[src/rtl/pipe_pkg.sv]
// Shared pipeline constants and the ID/EX control bundle for the RV32I core.
// Used by id_ex_stage and load_use_detect.
package pipe_pkg;

    localparam logic [4:0] BR_NONE = 5'b00000;

    localparam logic [1:0] WB_ALU  = 2'b00;
    localparam logic [1:0] WB_MEM  = 2'b01;
    localparam logic [1:0] WB_PC4  = 2'b10;

    typedef struct packed {
        logic       ru_wr;
        logic       alu_a_src;
        logic       alu_b_src;
        logic       dm_wr;
        logic [3:0] alu_op;
        logic [4:0] br_op;
        logic [2:0] dm_ctrl;
        logic [1:0] wb_src;
    } id_ex_ctrl_t;

    // A bubble must never write the register file or memory, and never branch.
    localparam id_ex_ctrl_t BUBBLE_CTRL = '{
        ru_wr:     1'b0,
        alu_a_src: 1'b0,
        alu_b_src: 1'b0,
        dm_wr:     1'b0,
        alu_op:    4'd0,
        br_op:     BR_NONE,
        dm_ctrl:   3'd0,
        wb_src:    WB_ALU
    };

endpackage

[src/rtl/load_use_detect.sv]
// Combinational load-use hazard detector: a load in EX whose destination is
// read by the instruction currently in ID.
module load_use_detect
    import pipe_pkg::*;
#(
    parameter int REG_AW = 5
) (
    input  logic              valid_ex_i,
    input  logic              ru_wr_ex_i,
    input  logic [1:0]        wb_src_ex_i,
    input  logic [REG_AW-1:0] rd_ex_i,
    input  logic [REG_AW-1:0] rs1_id_i,
    input  logic [REG_AW-1:0] rs2_id_i,
    input  logic              uses_rs1_id_i,
    input  logic              uses_rs2_id_i,
    output logic              load_use_o
);

    logic ex_is_load;
    logic rs1_hit;
    logic rs2_hit;

    // x0 is hardwired to zero, so a load targeting it can never create a dependency.
    assign ex_is_load = valid_ex_i && ru_wr_ex_i && (wb_src_ex_i == WB_MEM)
                        && (rd_ex_i != '0);
    assign rs1_hit    = uses_rs1_id_i && (rs1_id_i == rd_ex_i);
    assign rs2_hit    = uses_rs2_id_i && (rs2_id_i == rd_ex_i);
    assign load_use_o = ex_is_load && (rs1_hit || rs2_hit);

endmodule

[src/rtl/id_ex_stage.sv]
// ID/EX pipeline register with load-use stall and branch-flush bubble insertion.
// Optional stall/flush event counters are enabled by defining ID_EX_PERF_CNT_EN.
module id_ex_stage
    import pipe_pkg::*;
#(
    parameter int XLEN   = 32,
    parameter int REG_AW = 5
) (
    input  logic              clk,
    input  logic              rst_n,

    input  logic [XLEN-1:0]   pc_id,
    input  logic [XLEN-1:0]   pc_plus4_id,
    input  logic [REG_AW-1:0] rs1_id,
    input  logic [REG_AW-1:0] rs2_id,
    input  logic [REG_AW-1:0] rd_id,
    input  logic              uses_rs1_id,
    input  logic              uses_rs2_id,
    input  logic [XLEN-1:0]   ru_rs1_id,
    input  logic [XLEN-1:0]   ru_rs2_id,
    input  logic [XLEN-1:0]   imm_id,
    input  logic              valid_id,
    input  logic              RUWr_id,
    input  logic              ALUASrc_id,
    input  logic              ALUBSrc_id,
    input  logic              DMWr_id,
    input  logic [3:0]        ALUOp_id,
    input  logic [4:0]        BrOp_id,
    input  logic [2:0]        DMCtrl_id,
    input  logic [1:0]        RUDataWrSrc_id,
    input  logic              br_taken_ex,

    output logic [XLEN-1:0]   pc_ex,
    output logic [XLEN-1:0]   pc_plus4_ex,
    output logic [REG_AW-1:0] rs1_ex,
    output logic [REG_AW-1:0] rs2_ex,
    output logic [REG_AW-1:0] rd_ex,
    output logic              uses_rs1_ex,
    output logic              uses_rs2_ex,
    output logic [XLEN-1:0]   ru_rs1_ex,
    output logic [XLEN-1:0]   ru_rs2_ex,
    output logic [XLEN-1:0]   imm_ex,
    output logic              valid_ex,
    output logic              RUWr_ex,
    output logic              ALUASrc_ex,
    output logic              ALUBSrc_ex,
    output logic              DMWr_ex,
    output logic [3:0]        ALUOp_ex,
    output logic [4:0]        BrOp_ex,
    output logic [2:0]        DMCtrl_ex,
    output logic [1:0]        RUDataWrSrc_ex,
    output logic              stall_o,
    output logic              bubble_o
`ifdef ID_EX_PERF_CNT_EN
    ,
    output logic [31:0]       stall_cnt_o,
    output logic [31:0]       flush_cnt_o
`endif
);

    id_ex_ctrl_t       ctrl_id;
    id_ex_ctrl_t       ctrl_d, ctrl_q;
    logic              valid_d, valid_q;
    logic [XLEN-1:0]   pc_d, pc_q;
    logic [XLEN-1:0]   pc_plus4_d, pc_plus4_q;
    logic [REG_AW-1:0] rs1_d, rs1_q;
    logic [REG_AW-1:0] rs2_d, rs2_q;
    logic [REG_AW-1:0] rd_d, rd_q;
    logic              uses_rs1_d, uses_rs1_q;
    logic              uses_rs2_d, uses_rs2_q;
    logic [XLEN-1:0]   ru_rs1_d, ru_rs1_q;
    logic [XLEN-1:0]   ru_rs2_d, ru_rs2_q;
    logic [XLEN-1:0]   imm_d, imm_q;

    logic load_use;
    logic flush;
    logic take_bubble;

    load_use_detect #(
        .REG_AW (REG_AW)
    ) u_load_use_detect (
        .valid_ex_i    (valid_q),
        .ru_wr_ex_i    (ctrl_q.ru_wr),
        .wb_src_ex_i   (ctrl_q.wb_src),
        .rd_ex_i       (rd_q),
        .rs1_id_i      (rs1_id),
        .rs2_id_i      (rs2_id),
        .uses_rs1_id_i (uses_rs1_id),
        .uses_rs2_id_i (uses_rs2_id),
        .load_use_o    (load_use)
    );

    // A wrong-path ID instruction is discarded, so a flush suppresses the stall.
    assign flush       = br_taken_ex;
    assign take_bubble = flush || load_use;
    assign stall_o     = load_use && !flush;
    assign bubble_o    = take_bubble;

    // Side-effecting controls of a non-instruction are neutralised at capture.
    always_comb begin
        ctrl_id = '{
            ru_wr:     RUWr_id && valid_id,
            alu_a_src: ALUASrc_id,
            alu_b_src: ALUBSrc_id,
            dm_wr:     DMWr_id && valid_id,
            alu_op:    ALUOp_id,
            br_op:     valid_id ? BrOp_id : BR_NONE,
            dm_ctrl:   DMCtrl_id,
            wb_src:    RUDataWrSrc_id
        };
    end

    always_comb begin
        // NOTE: every _d gets a value before the branch so no path leaves one unassigned (no latch).
        valid_d    = valid_id;
        ctrl_d     = ctrl_id;
        pc_d       = pc_id;
        pc_plus4_d = pc_plus4_id;
        rs1_d      = rs1_id;
        rs2_d      = rs2_id;
        rd_d       = rd_id;
        uses_rs1_d = uses_rs1_id;
        uses_rs2_d = uses_rs2_id;
        ru_rs1_d   = ru_rs1_id;
        ru_rs2_d   = ru_rs2_id;
        imm_d      = imm_id;
        if (take_bubble) begin
            // Zeroed indices keep the forwarding unit from matching a bubble.
            valid_d    = 1'b0;
            ctrl_d     = BUBBLE_CTRL;
            pc_d       = '0;
            pc_plus4_d = '0;
            rs1_d      = '0;
            rs2_d      = '0;
            rd_d       = '0;
            uses_rs1_d = 1'b0;
            uses_rs2_d = 1'b0;
            ru_rs1_d   = '0;
            ru_rs2_d   = '0;
            imm_d      = '0;
        end
    end

    always_ff @(posedge clk or negedge rst_n) begin
        if (!rst_n) begin
            valid_q    <= 1'b0;
            ctrl_q     <= BUBBLE_CTRL;
            pc_q       <= '0;
            pc_plus4_q <= '0;
            rs1_q      <= '0;
            rs2_q      <= '0;
            rd_q       <= '0;
            uses_rs1_q <= 1'b0;
            uses_rs2_q <= 1'b0;
            ru_rs1_q   <= '0;
            ru_rs2_q   <= '0;
            imm_q      <= '0;
        end else begin
            // NOTE: non-blocking so every register samples the pre-edge values of the others.
            valid_q    <= valid_d;
            ctrl_q     <= ctrl_d;
            pc_q       <= pc_d;
            pc_plus4_q <= pc_plus4_d;
            rs1_q      <= rs1_d;
            rs2_q      <= rs2_d;
            rd_q       <= rd_d;
            uses_rs1_q <= uses_rs1_d;
            uses_rs2_q <= uses_rs2_d;
            ru_rs1_q   <= ru_rs1_d;
            ru_rs2_q   <= ru_rs2_d;
            imm_q      <= imm_d;
        end
    end

    assign pc_ex          = pc_q;
    assign pc_plus4_ex    = pc_plus4_q;
    assign rs1_ex         = rs1_q;
    assign rs2_ex         = rs2_q;
    assign rd_ex          = rd_q;
    assign uses_rs1_ex    = uses_rs1_q;
    assign uses_rs2_ex    = uses_rs2_q;
    assign ru_rs1_ex      = ru_rs1_q;
    assign ru_rs2_ex      = ru_rs2_q;
    assign imm_ex         = imm_q;
    assign valid_ex       = valid_q;
    assign RUWr_ex        = ctrl_q.ru_wr;
    assign ALUASrc_ex     = ctrl_q.alu_a_src;
    assign ALUBSrc_ex     = ctrl_q.alu_b_src;
    assign DMWr_ex        = ctrl_q.dm_wr;
    assign ALUOp_ex       = ctrl_q.alu_op;
    assign BrOp_ex        = ctrl_q.br_op;
    assign DMCtrl_ex      = ctrl_q.dm_ctrl;
    assign RUDataWrSrc_ex = ctrl_q.wb_src;

`ifdef ID_EX_PERF_CNT_EN
    logic [31:0] stall_cnt_q;
    logic [31:0] flush_cnt_q;

    always_ff @(posedge clk or negedge rst_n) begin
        if (!rst_n) begin
            stall_cnt_q <= '0;
            flush_cnt_q <= '0;
        end else begin
            if (flush) begin
                flush_cnt_q <= flush_cnt_q + 32'd1;
            end else if (load_use) begin
                stall_cnt_q <= stall_cnt_q + 32'd1;
            end
        end
    end

    assign stall_cnt_o = stall_cnt_q;
    assign flush_cnt_o = flush_cnt_q;
`endif

endmodule
[config.mk]
export PLATFORM = asap7
export DESIGN_NAME = id_ex_stage
export DESIGN_NICKNAME = d
export VERILOG_FILES = /design/src/rtl/pipe_pkg.sv /design/src/rtl/load_use_detect.sv /design/src/rtl/id_ex_stage.sv
export SDC_FILE = /design/constraint.sdc
export NUM_CORES = 1
export LEC_CHECK = 0
export ABC_AREA = 1
export BUFFER_PORTS_ARGS = -buffer_cell BUFx2_ASAP7_75t_R
export CELL_PAD_IN_SITES_DETAIL_PLACEMENT = 0
export CELL_PAD_IN_SITES_GLOBAL_PLACEMENT = 2
export CORE_UTILIZATION = 34
export CORNER = BC
export CTS_BUF_LIST = BUFx8_ASAP7_75t_R BUFx16f_ASAP7_75t_R
export DETAILED_ROUTE_END_ITERATION = 10
export GPL_ROUTABILITY_DRIVEN = 0
export PLACE_DENSITY_LB_ADDON = 0.1
export SLEW_MARGIN = 20
export SYNTH_ARGS = -nofsm -noshare
export SYNTH_HDL_FRONTEND = slang
export SYNTH_SLANG_ARGS = --single-unit
[constraint.sdc]
# times in ps, capacitances in fF
create_clock -name clk -period 200 [get_ports clk]
set_input_delay 10 -clock clk [delete_from_list [all_inputs] [get_ports clk]]
set_output_delay 10 -clock clk [all_outputs]
set_load 5 [all_outputs]
==> key figures, run 1 <==
Drt
  – Drt via density: 5.023
  – DR DRC count: 0
  – Detailed-routed wire length on M4: 416 um
  – Total wirelength of the detailed-routed design: 3976 um
  – Detailed-route wire length per cell: 1.660 um
  – Initial DRT Pass Iterations: 4
  – M2 Routed Length: 1384 um
  – Number of routed nets with antenna violations: 0
  – Count of vias placed by the detailed router: 12030
  – Iteration-0 DRC count of the detailed router: 118
  – M3 WL: 1968 um

Synthesis
  – Netlist Area Pre-Place: 148.2 sq um
  – Synthesis Warnings: 1
  – Syn avg cell area: 0.1731 sq um
  – Register area share after synthesis: 0.5013
  – Instance count of the mapped netlist: 856
  – Count of distinct cell types in the synthesized netlist: 21
  – Seq cells post-synth: 196

Floorplanning
  – Width of the die: 22.88 um
  – Starting density of the core: 0.3420
  – Die height: 22.88 um
  – Floorplan Core Area: 433.3 sq um
  – Area enclosed by the die boundary: 523.4 sq um
  – Num rows: 77
  – Number of top-level pins: 397

Final layout
  – Number of filler cells placed in the layout: 2281
  – Area used by multi-input combinational logic: 53.95 sq um
  – Antenna diode count: 0
  – Final cell utilization of the core: 0.6038
  – Fin nets: 2427
  – Design Area, Final: 261.7 sq um
  – Combined flip-flop and latch cell area: 74.30 sq um
  – Most common cell after layout, fill and taps aside: BUFx2_ASAP7_75t_R
  – P&R area growth vs syn: 76.55%
  – Share of cells above drive strength 1: 0.6212
  – Commonest non-fill, non-tap cells in the layout: BUFx2_ASAP7_75t_R (1121), INVx1_ASAP7_75t_R (384), DFFASRHQNx1_ASAP7_75t_R (196), TIEHIx1_ASAP7_75t_R (196), NOR3x2_ASAP7_75t_R (143)

Place
  – Area after DPL: 190.9 sq um
  – Buffers on Ports: 396
  – Total half-perimeter wirelength after legalization and detailed placement: 2806 um

Run status
  – Status: complete, but fails checks
  – Failing checks: setup timing

Global routing
  – Congestion Overflow GR: 0
  – Global-route wire length before repair: 5633 um
  – Pin count of the biggest net entering global routing: 56
  – Via count of the first global-routing pass: 10510
  – Total routing usage reported by global routing: 0.08678

Worst setup path
  – Crit path capture type: flip-flop
  – Critical Setup Path Class: reg2reg
  – Cell count of the worst reg-to-reg path: 7
  – Critical path, cell by cell: XNOR2x2 > NOR2x1 > NAND3x1 > AOI21x1 > BUFx4 > BUFx12f > NOR3x2
  – Delay of the slowest cell on the worst path: 50 ps
  – Critical register-to-register path endpoint: ru_rs2_ex[7]
  – Worst R2R Start: rd_ex[1]
  – Crit Path Max Fanout: 16
  – Slowest stage cell, crit path: DFFASRHQNx1_ASAP7_75t_R
  – R2R Setup Slk: -38 ps
  – Data required time of the worst path: 245 ps
  – Critical Path Source Type: flip-flop
  – Category of cells accounting for the largest share of critical-path delay: buffers and inverters
  – CP arrival: 282 ps
  – Total buffers and inverters traversed by the critical path: 2

Flow run
  – Number of maximum-capacitance violations: 0

Clock tree
  – CTS H-tree depth: 4
  – Count of clock tree sinks: 196
  – Latest clock arrival within the worst-skew pair: 62 ps
  – Clock-pin slew on the worst setup and hold paths: 11 ps
  – Number of buffers created by CTS: 17
  – Clock buffer depth: 2
  – Library cell used as clock root buffer: BUFx8_ASAP7_75t_R
  – CTS tree: built

Power and ir drop
  – Internal power consumption: 2.493 mW
  – Final total power: 3.656 mW
  – Total net switching power: 1.162 mW
  – Share of total power consumed by net switching: 0.3180
  – Static power due to leakage: 130.2 nW
  – Portion of total power attributed to the clock network: 0.398
  – Maximum vdd drop: 9361 uV
  – Gate power share: 0.292
  – Power density over the cells: 13970 nW/um^2
  – Portion of total power attributed to sequential cells: 0.310

STA
  – Tightest Pin Transition: 129.1 ps
  – Max-slew violation total from the final report: 0
  – PnR worst setup slack: -37.63 ps
  – Final number of setup-violating endpoints: 189
  – Final period util: 1.188
  – Setup repair after global routing missed its margin: true
  – Worst hold-check slack: 0.1412 ps
  – Slew headroom: 0.5966
  – Maximum operating frequency: 4208 MHz
  – Hold violation count in the final report: 0
  – Clock skew: 6.618 ps
  – Final critical-path required period: 237.6 ps
  – Final TNS setup: -3015 ps

Worst hold path
  – Worst hold path startpoint: pc_id[4]
  – Worst Hold Class: in2reg
  – Number of cells on the worst hold path: 6
  – Hold worst-path end: pc_ex[4]
## power by group through the flow
stage | logic [mW] | registers (mW) | clock network, mW
floorplan | 0.479 | 1.15 | 0
global placement | 0.740 | 1.15 | 0
detailed placement | 0.741 | 1.15 | 0
CTS | 0.885 | 1.13 | 1.48
global route | 1.12 | 1.13 | 1.53
finish | 1.07 | 1.13 | 1.46
## logic make-up (layout without fill, tap and decap cells)
family                 Yosys count  in the layout  synth area share
AND/OR/NAND/NOR                216            216            0.3312
XOR/XNOR                        10             10           0.01082
buffers and inverters          431           1621            0.1547
AO/OA/AOI/OAI                    2              2          0.001574
flip-flops                     196            196            0.5013
other                            1            196         0.0002951
## tightest hold or removal path: cells and delay by family
kind          cells  cell delay [ps]
simple gates      1               10
buf+inv           5               53
## layout make-up
cell class,count,share of cell area
tie cells,196,0.03276
multi-input cells,228,0.2062
flip-flops and latches,196,0.2840
inverters,386,0.06486
well taps,154,0.01716
repair buffers,1203,0.3698
clock inverters,12,0.002953
clock buffers,20,0.02229
## sequential cells by signal, summed over array words and instances, names as in the netlist, 2 cells and up
| name | flops |
|---|---|
| imm_ex | 32 |
| pc_ex | 32 |
| pc_plus4_ex | 32 |
| ru_rs1_ex | 32 |
| ru_rs2_ex | 32 |
| BrOp_ex | 5 |
| rd_ex | 5 |
| rs1_ex | 5 |
| rs2_ex | 5 |
| ALUOp_ex | 4 |
| DMCtrl_ex | 3 |
| RUDataWrSrc_ex | 2 |
## repair_timing
| item | 4_1_cts | 5_1_grt |
|---|---|---|
| cloned | 5 | 8 |
| setup buffers | 3 | 8 |
| hold endpoints to repair | 241 | 171 |
| hold buffers | 332 | 400 |
| pin swaps | 5 | 4 |
| gates resized for setup | 48 | 90 |
| setup endpoints to repair | 76 | 196 |
## routing by layer
| metal | vias up | share of wire | track usage |
|---|---|---|---|
| M1 | 4770 | - | - |
| M4 | 226 | 0.10 | 0.05031 |
| M6 | 0 | 0 | 0 |
| M2 | 6418 | 0.35 | 0.1758 |
| M5 | 0 | 0.052 | 0.03790 |
| M3 | 615 | 0.49 | 0.1660 |
| M7 | - | 0 | 0 |
## worst max-delay path by stage
stage	from	to	slack (ps)	cells past startpoint
floorplan	rd_ex[3]	DMCtrl_ex[0]	9	8
global placement	rd_ex[0]	imm_ex[24]	0.8	7
detailed placement	rd_ex[0]	imm_ex[25]	-0.2	7
CTS	rd_ex[1]	bubble_o	-40	7
global route	rd_ex[1]	bubble_o	-44	7
finish	rd_ex[1]	ru_rs2_ex[7]	-38	7
## cells in the mapped netlist (all sizes together)
master	number	area [sq um]
TIEHI	1	0.04374
DFFASRHQN	196	74.30
NOR3	196	47.18
AND2	1	0.08748
NOR2	6	0.5249
OAI21	1	0.1166
NAND3	2	0.3208
NAND2	8	0.6998
AND4	1	0.1021
OR3	1	0.08748
XNOR2	10	1.604
BUF	45	5.963
INV	386	16.97
OR2	1	0.08748
AOI21	1	0.1166
## metrics by stage
| step | instances | setup slack (ps) |
|---|---|---|
| after floorplan | 1051 | 9.399 |
| after CTS | 1982 | -40.05 |
| after detailed placement | 1611 | -0.2354 |
| after global placement | 1611 | 0.7583 |
| after global routing | 2395 | -43.94 |
| final | 2395 | -37.63 |
Note: power is estimated with default switching activity, not from simulation.
==> run 2, diff against run 1 <==
BUFFER_PORTS_ARGS = -buffer_cell BUFx4_ASAP7_75t_R   (was -buffer_cell BUFx2_ASAP7_75t_R)
==> run 2 against run 1 <==
The run still ends with setup timing unresolved; global-route usage is 0.54 points higher; sequential share of layout area down 0.62 points; cell area up 2.2%; cell count decreased by 5.8%; wire length decreased by 0.53%; via count is 4.8% lower; utilization rose by 1.4 points; clock skew increased by 1.9 ps; setup slack improved by 1.5 ps; power up 2.7%; critical endpoint is now bubble_o; largest power group unchanged.
==> key figures, run 2 (synthesized netlist as in run 1, its figures left out) <==
Global routing
  – Congestion Overflow GR: 0
  – Total routing usage reported by global routing: 0.09221
  – Pin count of the biggest net entering global routing: 38
  – Global-route wire length before repair: 5935 um
  – Via count of the first global-routing pass: 10730

Run status
  – Failing checks: setup timing
  – Status: complete, but fails checks

Drt
  – Iteration-0 DRC count of the detailed router: 158
  – Drt via density: 5.074
  – DR DRC count: 0
  – Number of routed nets with antenna violations: 0
  – Initial DRT Pass Iterations: 4
  – Total wirelength of the detailed-routed design: 3955 um
  – Count of vias placed by the detailed router: 11450
  – Detailed-route wire length per cell: 1.753 um

Floorplanning
  – Starting density of the core: 0.3420
  – Floorplan Core Area: 433.3 sq um
  – Width of the die: 22.88 um
  – Area enclosed by the die boundary: 523.4 sq um
  – Die height: 22.88 um
  – Num rows: 77
  – Number of top-level pins: 397

Final layout
  – Final cell count without fillers: 2256
  – Combined flip-flop and latch cell area: 74.30 sq um
  – P&R area growth vs syn: 80.50%
  – Commonest non-fill, non-tap cells in the layout: BUFx2_ASAP7_75t_R (597), BUFx4_ASAP7_75t_R (393), INVx1_ASAP7_75t_R (385)
  – Most common cell after layout, fill and taps aside: BUFx2_ASAP7_75t_R
  – Final cell utilization of the core: 0.6173
  – Share of cells above drive strength 1: 0.6085
  – Fin nets: 2289
  – Antenna diode count: 0
  – Number of filler cells placed in the layout: 2319
  – Area used by multi-input combinational logic: 57.49 sq um

Place
  – Number of cells in the design after placement: 1608
  – Buffers on Ports: 396
  – Total half-perimeter wirelength after legalization and detailed placement: 2831 um

STA
  – Setup repair after global routing missed its margin: true
  – Tightest Pin Transition: 148.4 ps
  – Clock skew: 8.492 ps
  – Maximum operating frequency: 4236 MHz
  – Final number of setup-violating endpoints: 198
  – Slew headroom: 0.5363
  – Max-slew violation total from the final report: 0
  – Final TNS setup: -3819 ps
  – Hold violation count in the final report: 0
  – Final critical-path required period: 236.1 ps
  – Final period util: 1.180
  – PnR worst setup slack: -36.09 ps

Clock tree
  – CTS tree: built
  – Count of clock tree sinks: 196
  – Library cell used as clock root buffer: BUFx8_ASAP7_75t_R
  – CTS H-tree depth: 4
  – Clock-pin slew on the worst setup and hold paths: 11 ps
  – Clock buffer depth: 2
  – Latest clock arrival within the worst-skew pair: 65 ps
  – Number of buffers created by CTS: 17

Worst setup path
  – CP endpoint: bubble_o
  – Critical register-to-register path endpoint: pc_plus4_ex[20]
  – R2R Setup Slk: -31 ps
  – Data required time of the worst path: 190 ps
  – Crit Path Max Fanout: 3
  – Worst R2R Start: rd_ex[1]
  – Critical Setup Path Class: reg2out
  – Cell count of the worst reg-to-reg path: 10
  – CP arrival: 226 ps
  – Crit path capture type: output pin
  – Critical Path Source Type: flip-flop
  – Startpoint of the most critical setup path: rd_ex[1]

Worst hold path
  – Worst Hold Class: in2reg
  – Number of cells on the worst hold path: 6

Power and ir drop
  – Static power due to leakage: 139.6 nW
  – Power density over the cells: 14040 nW/um^2
  – Final total power: 3.756 mW
  – Maximum vdd drop: 7520 uV

Flow run
  – Number of maximum-capacitance violations: 0
run 2: repair_timing:
| action | 4_1_cts | 5_1_grt |
|---|---|---|
| setup endpoints to repair | 169 | 196 |
| endpoints found under the hold margin | 233 | 109 |
| hold buffers | 334 | 263 |
| setup buffers | 8 | 8 |
| cloned | 10 | 1 |
| resized for setup | 99 | 58 |
| pin swaps | 7 | 1 |
run 2: worst min path at each step:
| stage | startpoint | endpoint | slack, ps |
|---|---|---|---|
| after floorplan | rst_n | ALUASrc_ex | -7 |
| after global placement | rst_n | imm_ex[28] | 25 |
| after detailed placement | rst_n | imm_ex[28] | 26 |
| after CTS | ru_rs1_id[16] | ru_rs1_ex[16] | -30 |
| after global routing | ALUASrc_id | ALUASrc_ex | 0.007 |
| final | DMCtrl_id[0] | DMCtrl_ex[0] | 1 |
run 2: final cells by class:
cell class | instances | area share
Tie cell | 196 | 0.03205
Tap cell | 154 | 0.01679
Inverter | 386 | 0.06344
Sequential cell | 196 | 0.2777
Multi-Input combinational cell | 228 | 0.2149
Clock inverter | 8 | 0.001581
Timing Repair Buffer | 1065 | 0.3697
Clock buffer | 23 | 0.02376
run 2: report_power, final:
group | internal, mW | switching, mW | leakage [nW]
sequential | 1.11 | 0.0255 | 21.6
combinational | 0.599 | 0.533 | 112
clock | 0.913 | 0.579 | 6.50
total | 2.62 | 1.14 | 140
run 2: layer usage:
layer  global-route usage  part of all wire  wire (um)  vias up
M7                      0            0.0010          4        -
M6                      0                 0          0        2
M5                0.04513             0.061        242        4
M4                0.04892              0.10        404      232
M3                 0.1760              0.48       1917      618
M2                 0.1871              0.35       1386     6126
M1                      -                 -          -     4464
run 2: worst max-delay path: stages (launching register included):
cell	delay, ps
DFFASRHQNx1_ASAP7_75t_R	51
XNOR2x2_ASAP7_75t_R	25
NOR2x1_ASAP7_75t_R	9
NAND3x1_ASAP7_75t_R	15
AOI21x1_ASAP7_75t_R	13
BUFx6f_ASAP7_75t_R	16
OR2x2_ASAP7_75t_R	17
BUFx6f_ASAP7_75t_R	14
run 2: metrics by stage:
step	area (sq um)	worst slack, ps	hold WS, ps
2_1_floorplan	156.7	9.399	-6.904
3_3_place_gp	202.6	-1.433	25.16
3_5_place_dp	202.6	-4.477	26.10
4_1_cts	243.5	-39.07	-29.78
5_1_grt	267.5	-44.89	0.007203
6_report	267.5	-36.09	1.164
==> run 3, diff against run 2 <==
clock period = 270 ps   (was 200 ps; I/O delays follow)
==> run 3 against run 2 <==
The flow now finishes without violations; wire length decreased by 5.7%; sequential share of layout area up 2.2 points; setup slack gained 45 ps; cell count decreased by 2.9%; hold slack got worse by 1.0 ps; clock power fell by 27%; via count fell by 2.6%; utilization is 4.6 points lower; clock-buffer cell count down 4; register-to-register slack gained 60 ps; sequential power decreased by 26%; largest cell class unchanged.
==> key figures, run 3 (synthesized netlist as in run 1, its figures left out) <==
Global routing
  – Congestion Overflow GR: 0
  – Pin count of the biggest net entering global routing: 62
  – Global-route wire length before repair: 5599 um
  – Via count of the first global-routing pass: 10470
  – Total routing usage reported by global routing: 0.08635

Clock tree
  – Post-cts resize count: 0
  – Number of buffers created by CTS: 17
  – CTS tree: built
  – Clock buffer depth: 2
  – Latest clock arrival within the worst-skew pair: 62 ps
  – Count of clock tree sinks: 196
  – Clock-pin slew on the worst setup and hold paths: 15 ps
  – CTS H-tree depth: 4
  – Library cell used as clock root buffer: BUFx8_ASAP7_75t_R

Worst setup path
  – Cell count of the worst reg-to-reg path: 8
  – Worst R2R Start: rd_ex[3]
  – R2R Setup Slk: 29 ps
  – Data required time of the worst path: 257 ps
  – Critical Setup Path Class: reg2out
  – CP arrival: 248 ps
  – Crit path capture type: output pin
  – Critical register-to-register path endpoint: BrOp_ex[4]
  – Critical Path Source Type: flip-flop
  – Crit Path Max Fanout: 11

Drt
  – Total wirelength of the detailed-routed design: 3731 um
  – M2 Routed Length: 1310 um
  – Detailed-routed wire length on M4: 414 um
  – Iteration-0 DRC count of the detailed router: 110
  – M3 WL: 1766 um
  – Drt via density: 5.086
  – Number of routed nets with antenna violations: 0
  – Detailed-route wire length per cell: 1.703 um
  – Count of vias placed by the detailed router: 11140
  – DR DRC count: 0
  – Initial DRT Pass Iterations: 4

Final layout
  – Most common cell after layout, fill and taps aside: BUFx2_ASAP7_75t_R
  – Number of filler cells placed in the layout: 2337
  – Final cell count without fillers: 2191
  – Share of cells above drive strength 1: 0.5739
  – Antenna diode count: 0
  – Commonest non-fill, non-tap cells in the layout: BUFx2_ASAP7_75t_R (573), BUFx4_ASAP7_75t_R (395), INVx1_ASAP7_75t_R (380)
  – P&R area growth vs syn: 67.18%
  – Fin nets: 2224

Place
  – Number of cells in the design after placement: 1587
  – Buffers on Ports: 396
  – Total half-perimeter wirelength after legalization and detailed placement: 2754 um

Floorplanning
  – Number of top-level pins: 397
  – Width of the die: 22.88 um
  – Die height: 22.88 um
  – Floorplan Core Area: 433.3 sq um
  – Area enclosed by the die boundary: 523.4 sq um
  – Starting density of the core: 0.3420
  – Num rows: 77

Power and ir drop
  – Power density over the cells: 10980 nW/um^2
  – Maximum vdd drop: 6271 uV
  – Static power due to leakage: 117.4 nW

STA
  – Maximum operating frequency: 3830 MHz
  – Final period util: 0.9671
  – Slew headroom: 0.4970
  – Final number of setup-violating endpoints: 0
  – Tightest Pin Transition: 161.0 ps
  – Clock skew: 5.734 ps
  – Final critical-path required period: 261.1 ps
  – Hold violation count in the final report: 0
  – Max-slew violation total from the final report: 0
  – Setup repair after global routing missed its margin: false
  – Final TNS setup: 0 ps

Worst hold path
  – Worst hold path startpoint: rs2_id[2]
  – Hold worst-path end: rs2_ex[2]
  – Number of cells on the worst hold path: 5
  – Worst Hold Class: in2reg

Run status
  – Status: finished clean

Flow run
  – Number of maximum-capacitance violations: 0
run 3: cell types whose count changed in the layout (fill, tap and decap cells not counted), moves of 3 or more:
cell                 delta
NOR3x1_ASAP7_75t_R     +50
NOR3x2_ASAP7_75t_R     -50
BUFx12f_ASAP7_75t_R    -40
BUFx2_ASAP7_75t_R      -24
BUFx6f_ASAP7_75t_R     -10
BUFx3_ASAP7_75t_R       +8
INVx1_ASAP7_75t_R       -5
BUFx8_ASAP7_75t_R       -4
INVx3_ASAP7_75t_R       +3
run 3: final cells by class:
type	count	area [sq um]	area share
tie cells	196	8.573	0.03460
multi-input cells	228	50.93	0.2055
clock buffers	19	5.657	0.02283
repair buffers	1000	85.67	0.3458
inverters	386	16.97	0.06849
flip-flops and latches	196	74.30	0.2999
clock inverters	12	1.181	0.004766
well taps	154	4.491	0.01812
run 3: layer usage:
metal | GRT usage | up-vias
M7 | 0 | -
M6 | 0 | 0
M5 | 0.04201 | 2
M4 | 0.05061 | 229
M3 | 0.1628 | 599
M2 | 0.1732 | 5934
M1 | - | 4380
run 3: through the flow:
stage / area [sq um] / hold slack (ps) / power, mW / setup slack [ps] / util
detailed placement: 199.2 / 23.11 / 1.468 / 50.38 / 0.4596
global placement: 199.2 / 23.19 / 1.466 / 51.78 / 0.4596
finish: 247.8 / 0.1239 / 2.720 / 8.881 / 0.5718
floorplan: 156.7 / -3.404 / 1.206 / 79.40 / -
CTS: 229.8 / -27.23 / 2.666 / 6.781 / 0.5302
global route: 247.8 / -0.2100 / 2.810 / 2.038 / 0.5718
run 3: worst max-delay path, stage by stage, from the launching register on:
cell and delay [ps]:
DFFASRHQNx1_ASAP7_75t_R 54, XNOR2x2_ASAP7_75t_R 27, NOR2x1_ASAP7_75t_R 9, NAND3x1_ASAP7_75t_R 13, AOI21x1_ASAP7_75t_R 16, BUFx6f_ASAP7_75t_R 21
OR2x2_ASAP7_75t_R 19, BUFx4_ASAP7_75t_R 22
run 3: worst max-delay path by stage:
stage / from / to / slack, ps
after floorplan: rd_ex[3] / DMCtrl_ex[0] / 79
after global placement: rd_ex[0] / imm_ex[1] / 52
after detailed placement: rd_ex[3] / imm_ex[1] / 50
after CTS: rd_ex[3] / bubble_o / 7
after global routing: rd_ex[3] / bubble_o / 2
final: rd_ex[3] / bubble_o / 9
run 3: timing repair:
item,in CTS,in global routing
hold endpoints to repair,260,111
setup buffers,0,0
hold buffers,326,247
run 3: where the power goes:
group          internal, mW  leakage [nW]  switching, mW
registers             0.819          21.6         0.0191
logic                 0.419          89.5          0.373
clock network         0.623          6.37          0.466
